### src/rtl/pp_cmd_issue.sv
// pp_cmd_issue: upstream issue stage for the pp compute core.
// Buffers (cmd, in1, in2) requests in a small FIFO, issues them one at a
// time to the core, waits for the core's valid (or a timeout) and returns
// the result on a valid/ready stream.
//
// Ports:
//   clk, reset          clock; synchronous active-low reset
//   s_valid/s_ready     request stream handshake
//   s_cmd, s_in1, s_in2 request payload
//   enable              one-cycle core start strobe
//   cmd, in1, in2       operands to the core, held from issue until next issue
//   core_valid          core result valid (honoured only while waiting)
//   core_result         core result data
//   m_valid/m_ready     result stream handshake
//   m_result            captured result (0 on timeout)
//   m_timeout           result was aborted by timeout
//   busy                FSM active or FIFO not empty
//   issued_cnt          wrapping count of requests issued to the core
module pp_cmd_issue #(
   parameter int unsigned DATA_W        = 32,
   parameter int unsigned CMD_SIZE_LOG2 = 3,
   parameter int unsigned FIFO_DEPTH    = 4,
   parameter int unsigned TIMEOUT       = 255
) (
   input  logic                            clk,
   input  logic                            reset,
   input  logic                            s_valid,
   output logic                            s_ready,
   input  logic [(1<<CMD_SIZE_LOG2)-1:0]   s_cmd,
   input  logic [DATA_W-1:0]               s_in1,
   input  logic [DATA_W-1:0]               s_in2,
   output logic                            enable,
   output logic [(1<<CMD_SIZE_LOG2)-1:0]   cmd,
   output logic [DATA_W-1:0]               in1,
   output logic [DATA_W-1:0]               in2,
   input  logic                            core_valid,
   input  logic [DATA_W-1:0]               core_result,
   output logic                            m_valid,
   input  logic                            m_ready,
   output logic [DATA_W-1:0]               m_result,
   output logic                            m_timeout,
   output logic                            busy,
   output logic [15:0]                     issued_cnt
);

   localparam int unsigned CMD_W = 1 << CMD_SIZE_LOG2;
   localparam int unsigned AW    = $clog2(FIFO_DEPTH);
   localparam int unsigned CW    = AW + 1;
   localparam int unsigned ENT_W = CMD_W + 2 * DATA_W;
   localparam logic [15:0] TMO_LAST = 16'(TIMEOUT - 1);

   typedef enum logic [1:0] {
      S_IDLE  = 2'd0,
      S_ISSUE = 2'd1,
      S_WAIT  = 2'd2,
      S_HOLD  = 2'd3
   } state_e;

   state_e              state_q;
   logic [ENT_W-1:0]    mem_q [FIFO_DEPTH];
   logic [AW-1:0]       wr_ptr_q;
   logic [AW-1:0]       rd_ptr_q;
   logic [CW-1:0]       cnt_q;
   logic [CW-1:0]       cnt_d;
   logic                s_ready_q;
   logic                busy_q;
   logic                enable_q;
   logic [CMD_W-1:0]    cmd_q;
   logic [DATA_W-1:0]   in1_q;
   logic [DATA_W-1:0]   in2_q;
   logic                m_valid_q;
   logic [DATA_W-1:0]   m_result_q;
   logic                m_timeout_q;
   logic [15:0]         issued_q;
   logic [15:0]         tmo_q;

   logic                fifo_empty;
   logic                push;
   logic                pop;
   logic                idle_nx;
   logic [ENT_W-1:0]    head;

   assign fifo_empty = (cnt_q == '0);
   assign push       = s_valid && s_ready_q;
   // The FIFO head is consumed when IDLE starts an issue or HOLD hands off
   // its result and chains straight into the next issue.
   assign pop        = !fifo_empty &&
                       ((state_q == S_IDLE) || ((state_q == S_HOLD) && m_ready));
   assign idle_nx    = fifo_empty &&
                       ((state_q == S_IDLE) || ((state_q == S_HOLD) && m_ready));
   assign head       = mem_q[rd_ptr_q];

   // Next occupancy, used to keep s_ready and busy registered yet current.
   always_comb begin
      cnt_d = cnt_q;
      case ({push, pop})
         2'b10:   cnt_d = cnt_q + CW'(1);
         2'b01:   cnt_d = cnt_q - CW'(1);
         default: cnt_d = cnt_q;
      endcase
   end

   // FIFO storage; contents need no reset since occupancy gates every read.
   always_ff @(posedge clk) begin
      if (push) begin
         mem_q[wr_ptr_q] <= {s_cmd, s_in1, s_in2};
      end
   end

   // FIFO pointers, handshake flags and the issue FSM.
   always_ff @(posedge clk) begin
      if (!reset) begin
         state_q     <= S_IDLE;
         wr_ptr_q    <= '0;
         rd_ptr_q    <= '0;
         cnt_q       <= '0;
         s_ready_q   <= 1'b0;
         busy_q      <= 1'b0;
         enable_q    <= 1'b0;
         cmd_q       <= '0;
         in1_q       <= '0;
         in2_q       <= '0;
         m_valid_q   <= 1'b0;
         m_result_q  <= '0;
         m_timeout_q <= 1'b0;
         issued_q    <= '0;
         tmo_q       <= '0;
      end else begin
         if (push) wr_ptr_q <= wr_ptr_q + AW'(1);
         if (pop)  rd_ptr_q <= rd_ptr_q + AW'(1);
         cnt_q     <= cnt_d;
         s_ready_q <= (cnt_d != CW'(FIFO_DEPTH));
         busy_q    <= !idle_nx || (cnt_d != '0);
         enable_q  <= 1'b0;

         case (state_q)
            S_IDLE: begin
               if (!fifo_empty) begin
                  cmd_q    <= head[ENT_W-1 -: CMD_W];
                  in1_q    <= head[2*DATA_W-1 -: DATA_W];
                  in2_q    <= head[DATA_W-1:0];
                  enable_q <= 1'b1;
                  state_q  <= S_ISSUE;
               end
            end
            S_ISSUE: begin
               issued_q <= issued_q + 16'd1;
               tmo_q    <= '0;
               state_q  <= S_WAIT;
            end
            S_WAIT: begin
               // A result arriving on the last allowed cycle beats the timeout.
               if (core_valid) begin
                  m_result_q  <= core_result;
                  m_timeout_q <= 1'b0;
                  m_valid_q   <= 1'b1;
                  state_q     <= S_HOLD;
               end else if (tmo_q == TMO_LAST) begin
                  m_result_q  <= '0;
                  m_timeout_q <= 1'b1;
                  m_valid_q   <= 1'b1;
                  state_q     <= S_HOLD;
               end else begin
                  tmo_q <= tmo_q + 16'd1;
               end
            end
            S_HOLD: begin
               if (m_ready) begin
                  m_valid_q <= 1'b0;
                  if (!fifo_empty) begin
                     cmd_q    <= head[ENT_W-1 -: CMD_W];
                     in1_q    <= head[2*DATA_W-1 -: DATA_W];
                     in2_q    <= head[DATA_W-1:0];
                     enable_q <= 1'b1;
                     state_q  <= S_ISSUE;
                  end else begin
                     state_q <= S_IDLE;
                  end
               end
            end
            default: state_q <= S_IDLE;
         endcase
      end
   end

   assign s_ready    = s_ready_q;
   assign busy       = busy_q;
   assign enable     = enable_q;
   assign cmd        = cmd_q;
   assign in1        = in1_q;
   assign in2        = in2_q;
   assign m_valid    = m_valid_q;
   assign m_result   = m_result_q;
   assign m_timeout  = m_timeout_q;
   assign issued_cnt = issued_q;

endmodule
### config.mk
export PLATFORM = asap7
export DESIGN_NAME = pp_cmd_issue
export DESIGN_NICKNAME = d
export VERILOG_FILES = /design/src/rtl/pp_cmd_issue.sv
export SDC_FILE = /design/constraint.sdc
export NUM_CORES = 1
export LEC_CHECK = 0
export BUFFER_PORTS_ARGS = -buffer_cell BUFx2_ASAP7_75t_R
export CAP_MARGIN = 20
export CORE_ASPECT_RATIO = 1.2
export CORE_MARGIN = 1
export CORE_UTILIZATION = 60
export CORNER = WC
export CTS_BUF_LIST = BUFx8_ASAP7_75t_R
export CTS_CLUSTER_SIZE = 28
export DETAILED_ROUTE_END_ITERATION = 10
export PLACE_DENSITY = 0.9
export SYNTH_ARGS = -nofsm -noshare
export SYNTH_HDL_FRONTEND = slang
export SYNTH_SLANG_ARGS = --single-unit
### constraint.sdc
# times in ps, capacitances in fF
create_clock -name clk -period 1205 [get_ports clk]
set_input_delay 120.5 -clock clk [delete_from_list [all_inputs] [get_ports clk]]
set_output_delay 120.5 -clock clk [all_outputs]
set_load 2 [all_outputs]
==> results.toml, run 1 <==
[sta]
fmax_mhz = 1550
max_slew_margin = 0.0702
post-route-period-util = 0.534
drv_slew = 0
rsz0062_at_grt = "false"
tns_ps = 0
fin_worst_skew_ps = 9.48
timing.hold.ws_ps = 31.4
finalSetupViolCount = 0
worst_pin_slew_ps = 298
hold_viol = 0
min_period_ps = 643

[clock_tree]
ctsResizeCount = 0
cts_tree = "done"
numCtsBuffers = 51
cts.path.max_buffers = 3
cts.clk_slew.worst_paths_ps = 23
cts_sinks = 440
postCtsHoldBufs = 0
htreeDepth = 2
cts_setup_buffers = 0
worstSkewPairLatency_ps = 127
root_buffer = "BUFx8"

[global_routing]
grt_max_degree = 97
grt_pass1_vias = 17184
grt_pass1_wl_um = 8290
grt_usage = 0.109
grt_remaining_overflow = 0

[routing]
via_count = 18225
drt_iter0_drc = 508
avgViaCountPerCell = 7.21
wl_per_cell_um = 2.06
ant_nets = 0
drc_errors = 0
drt-pass1-iter-count = 4
routed_wl_um = 5210

[synthesis]
ys_types = 33
synth_fp_nets = 2346
syn_area_per_cell_um2 = 0.128
ys_warn_count = 1
ys_seq_area_frac = 0.449
ys_ff_latch = 440
synthesis.area_um2 = 286
synth_cells = 2236

[layout]
multiInputGateArea_um2 = 121
stdcell_area_um2 = 299
nets = 2418
area_delta_synth_final_pct = 4.74
drive_gt1_frac = 0.286
diodes = 0
final-instance-count-excl-fill = 2527
layout.area.seq_um2 = 128
post-route-util = 0.634
fillers = 2234

[critical_path]
reg2reg_from = "s_ready"
r2r_end = "mem_q[1][28]"
cp-start-kind = "register"
endpoint = "mem_q[1][28]"
path_class = "reg2reg"
ff2ff_setup_slack_ps = 562
worst_setup_path_end_kind = "register"
r2r_cells = 7
critPathMaxFanout = 76
crit_arrival_ps = 760
critPathRequiredTime_ps = 1322
startpoint = "s_ready"

[hold_path]
min_path_type = "in2reg"
worstHoldStart = "s_in2[11]"

[power_and_ir_drop]
peakVddDrop_mv = 2.18
powerDensity_nw_per_um2 = 4950
power_leakage_nw = 3630

[die]
io_pins = 234
coreArea_um2 = 472
die_area_um2 = 568
num_rows = 88
start_util = 0.605
die_h_um = 25.9
die_width_um = 21.9

[place]
dp_hpwl_um = 3240
numPortBuffers = 233
dpl.cell_count = 2431
gp_congestion = 0.535
place_area_um2 = 286

[outcome]
status = "finished clean"

[run]
max_cap_viol_count = 0
[through the flow]
step / setup slack, ps / power, mW
4_1_cts: 604 / 1.49
3_5_place_dp: 567 / 1.22
5_1_grt: 565 / 1.53
2_1_floorplan: 700 / 1.23
3_3_place_gp: 577 / 1.21
6_report: 562 / 1.48
[metal layers]
layer	vias up	track usage	routed length, um
M7	-	0	0
M6	0	0	0
M5	0	0.0301	200
M4	170	0.0336	602
M3	1036	0.223	2500
M2	9693	0.245	1900
M1	7326	-	-
[worst max-delay path, stage by stage (launching register included)]
cell and delay [ps]:
DFFHQNx1 74, INVx1 27, AND2x2 59, AND3x1 45
BUFx5 96, BUFx5 141, NOR2x1 54, AO21x1 42
[registers in the layout, summed over array words and instances, names as in the netlist, 3 cells and up, named ones only]
name	flops
cmd	8
cnt_q	3
in1	32
in2	32
issued_cnt	16
m_result	32
mem_q	288
tmo_q	16
[synthesized netlist by cell type (all sizes together)]
cell	count	area, um^2
OR3	91	7.96
DFFHQN	440	128
OA211	224	26.1
XOR2	4	0.642
XNOR2	8	1.30
NAND2	155	13.6
NAND3	1	0.160
OR4	9	0.919
FA	1	0.204
AOI21	2	0.233
OR5	2	0.248
INV	289	12.6
NOR2	329	28.8
AND4	1	0.102
AND3	25	2.20
BUF	231	23.9
OR2	8	0.787
AND2	55	4.81
AO21	298	26.1
OAI21	12	1.40
OA21	45	4.59
AOI22	1	0.146
OAI22	1	0.146
NOR3	4	0.642
[cells by family after synthesis]
| group | synth area share |
|---|---|
| DFF | 0.449 |
| and+or+nand+nor | 0.211 |
| buffers and inverters | 0.128 |
| xor gates and xnor gates | 0.00678 |
| AOI/OAI and AO/OA | 0.205 |
| adders and majority gates | 0.000714 |
[layout by cell type (no fill, tap or decap), types with 2 or more instances in the layout]
cell type and count:
OR2x2 7, BUFx8 69, INVx2 2, INVx3 3, BUFx2 237, BUFx5 11, XOR2x2 4, AND3x1 24
OA211x2 224, AO21x1 298, OR3x1 91, NOR3x1 4, NOR2x1 329, DFFHQNx1 438, AOI21x1 2, NAND2x1 155
OA21x2 45, OR4x1 9, OAI21x1 12, AND2x2 55, DFFHQNx3 2, XNOR2x2 7, INVx1 310
[cell type report]
| cell class | instances | share of cell area |
|---|---|---|
| Inverter | 289 | 0.0423 |
| Tap cell | 176 | 0.0171 |
| Timing Repair Buffer | 250 | 0.0628 |
| Clock inverter | 27 | 0.00438 |
| Multi-Input combinational cell | 1276 | 0.404 |
| Sequential cell | 440 | 0.429 |
| Clock buffer | 69 | 0.0403 |
[where the power goes]
group | total, mW | internal (mW) | switching (mW)
Sequential | 0.669 | 0.575 | 0.0932
Clock | 0.272 | 0.154 | 0.117
Combinational | 0.542 | 0.305 | 0.235
[how the worst min path moves through the flow]
stage,end,slack [ps],cells after the start
floorplan,tmo_q[12],83,1
global placement,tmo_q[12],86,1
detailed placement,tmo_q[12],87,1
CTS,mem_q[3][11],26,2
global route,mem_q[3][20],23,2
finish,mem_q[3][11],31,2
No activity file was read; power rests on OpenSTA's default activity.
==> inputs of run 2 (changes only) <==
==> constraint.sdc (replaced) <==
# times in ps, capacitances in fF
create_clock -name clk -period 600 [get_ports clk]
set_input_delay 60 -clock clk [delete_from_list [all_inputs] [get_ports clk]]
set_output_delay 60 -clock clk [all_outputs]
set_load 2 [all_outputs]
==> run 2 against run 1 <==
Non-clock buffer count rose by 202; via count increased by 5.5%; utilization rose by 3.0 points; cell area up 4.7%; first-iteration DRC count is 19% lower; power increased by 100%; clock power grew 88%; critical endpoint is now s_ready.
==> results.toml, run 2 (same netlist as run 1, synthesis figures left out) <==
[outcome]
status = "finished clean"

[clock_tree]
cts_tree = "done"
cts_sinks = 440
cts.clk_slew.worst_paths_ps = 23
numCtsBuffers = 49
root_buffer = "BUFx8"
worstSkewPairLatency_ps = 124
cts_setup_buffers = 0
htreeDepth = 2
cts.path.max_buffers = 3

[sta]
timing.hold.ws_ps = 22.2
worst_pin_slew_ps = 277
finalSetupViolCount = 0
drv_slew = 0
hold_viol = 0
post-route-period-util = 0.883
fmax_mhz = 1890
tns_ps = 0
rsz0062_at_grt = "false"
max_slew_margin = 0.136
min_period_ps = 530
setup_ws_ps = 70.4
fin_worst_skew_ps = 8.93

[layout]
largest_reg_flops = 288
layout.area.seq_um2 = 128
post-route-util = 0.664
final-instance-count-excl-fill = 2720
multiInputGateArea_um2 = 121
top_register = "mem_q"
layout.cells.most_common = "DFFHQNx1"
final_cell_mix = "438 x DFFHQNx1, 431 x BUFx2, 329 x NOR2x1, 307 x INVx1, 298 x AO21x1"
stdcell_area_um2 = 314
diodes = 0
drive_gt1_frac = 0.341
fillers = 2080
area_delta_synth_final_pct = 9.70
nets = 2618

[power_and_ir_drop]
powerDensity_nw_per_um2 = 9460
p_total_mw = 2.96
power_leakage_nw = 3840
peakVddDrop_mv = 4.32

[routing]
wl_m4_um = 630
drt-pass1-iter-count = 4
avgViaCountPerCell = 7.07
ant_nets = 0
via_count = 19236
routed_wl_um = 5440
wl_per_cell_um = 2.00
m2_length_um = 1910
wl_m3_um = 2710
drt_iter0_drc = 411
drc_errors = 0

[place]
numPortBuffers = 233
gp_congestion = 0.536
dpl.cell_count = 2450
dp_hpwl_um = 3250
place_area_um2 = 288
place_ws_ps = 68.4

[die]
die_h_um = 25.9
num_rows = 88
coreArea_um2 = 472
start_util = 0.605
die_area_um2 = 568
io_pins = 234
die_width_um = 21.9

[run]
max_cap_viol_count = 0

[global_routing]
grt_pass1_wl_um = 8700
grt_remaining_overflow = 0
grt_usage = 0.114
grt_pass1_vias = 18256
grt_max_degree = 81

[critical_path]
max_stage_delay_ps = 110
crit_arrival_ps = 635
path_delay_family = "compound AO/OA/AOI/OAI gates"
worst_setup_path_end_kind = "register"
crit_buf_inv = 1
cp-start-kind = "register"
crit_chain = "OR2x2 -> OA21x2 -> NOR3x1 -> INVx1 -> FAx1 -> OA211x2 -> AO21x1 -> XOR2x2 -> OA21x2"
ff2ff_setup_slack_ps = 70
critPathRequiredTime_ps = 705
r2r_end = "s_ready"
r2r_cells = 9
cp_slowest_cell = "DFFHQNx1"
cpMostUsedCell = "OA21x2"
critPathMaxFanout = 8
reg2reg_from = "state_q[1]"
path_class = "reg2reg"

[hold_path]
holdPathEnd = "wr_ptr_q[0]"
holdPathStages = 4
worstHoldStart = "s_valid"
min_path_type = "in2reg"
run 2: changes by cell type in the layout (fill, tap and decap cells not counted), sizes merged:
| cell | change |
|---|---|
| BUF | +196 |
| INV | -3 |
run 2: metal layers:
metal,part of all wire,vias up,global-route usage
M7,0,-,0
M6,0.00037,0,0
M5,0.035,5,0.0294
M4,0.12,172,0.0306
M3,0.50,1124,0.243
M2,0.35,10216,0.250
M1,-,7719,-
run 2: how the worst max path moves through the flow:
stage / depth (start not counted) / endpoint / startpoint
6_report: 9 / s_ready / state_q[1]
5_1_grt: 9 / s_ready / state_q[1]
4_1_cts: 9 / s_ready / state_q[1]
3_5_place_dp: 9 / s_ready / state_q[1]
3_3_place_gp: 9 / s_ready / state_q[1]
2_1_floorplan: 10 / s_ready / state_q[1]
run 2: worst register-to-register path: stages (launching register included):
cell      delay, ps
DFFHQNx1        110
OR2x2            47
OA21x2           50
NOR3x1           42
INVx1            30
FAx1             38
OA211x2          69
AO21x1           38
XOR2x2           55
OA21x2           33
run 2: final cells by class:
| type | count | share of cell area |
|---|---|---|
| multi-input combinational | 1276 | 0.386 |
| clock inverter | 24 | 0.00363 |
| timing repair buffer | 452 | 0.109 |
| tap | 176 | 0.0164 |
| sequential | 440 | 0.409 |
| clock buffer | 63 | 0.0352 |
| inverter | 289 | 0.0404 |
run 2: what timing repair did:
item | in CTS | in global routing
hold endpoints to repair | 321 | 12
setup endpoints to repair | 0 | 0
gates resized for setup | 0 | 0
hold buffers | 180 | 3
run 2: where the power goes:
part           internal [mW]  switching, mW
clock network          0.283          0.227
logic                  0.628          0.495
registers               1.15          0.175
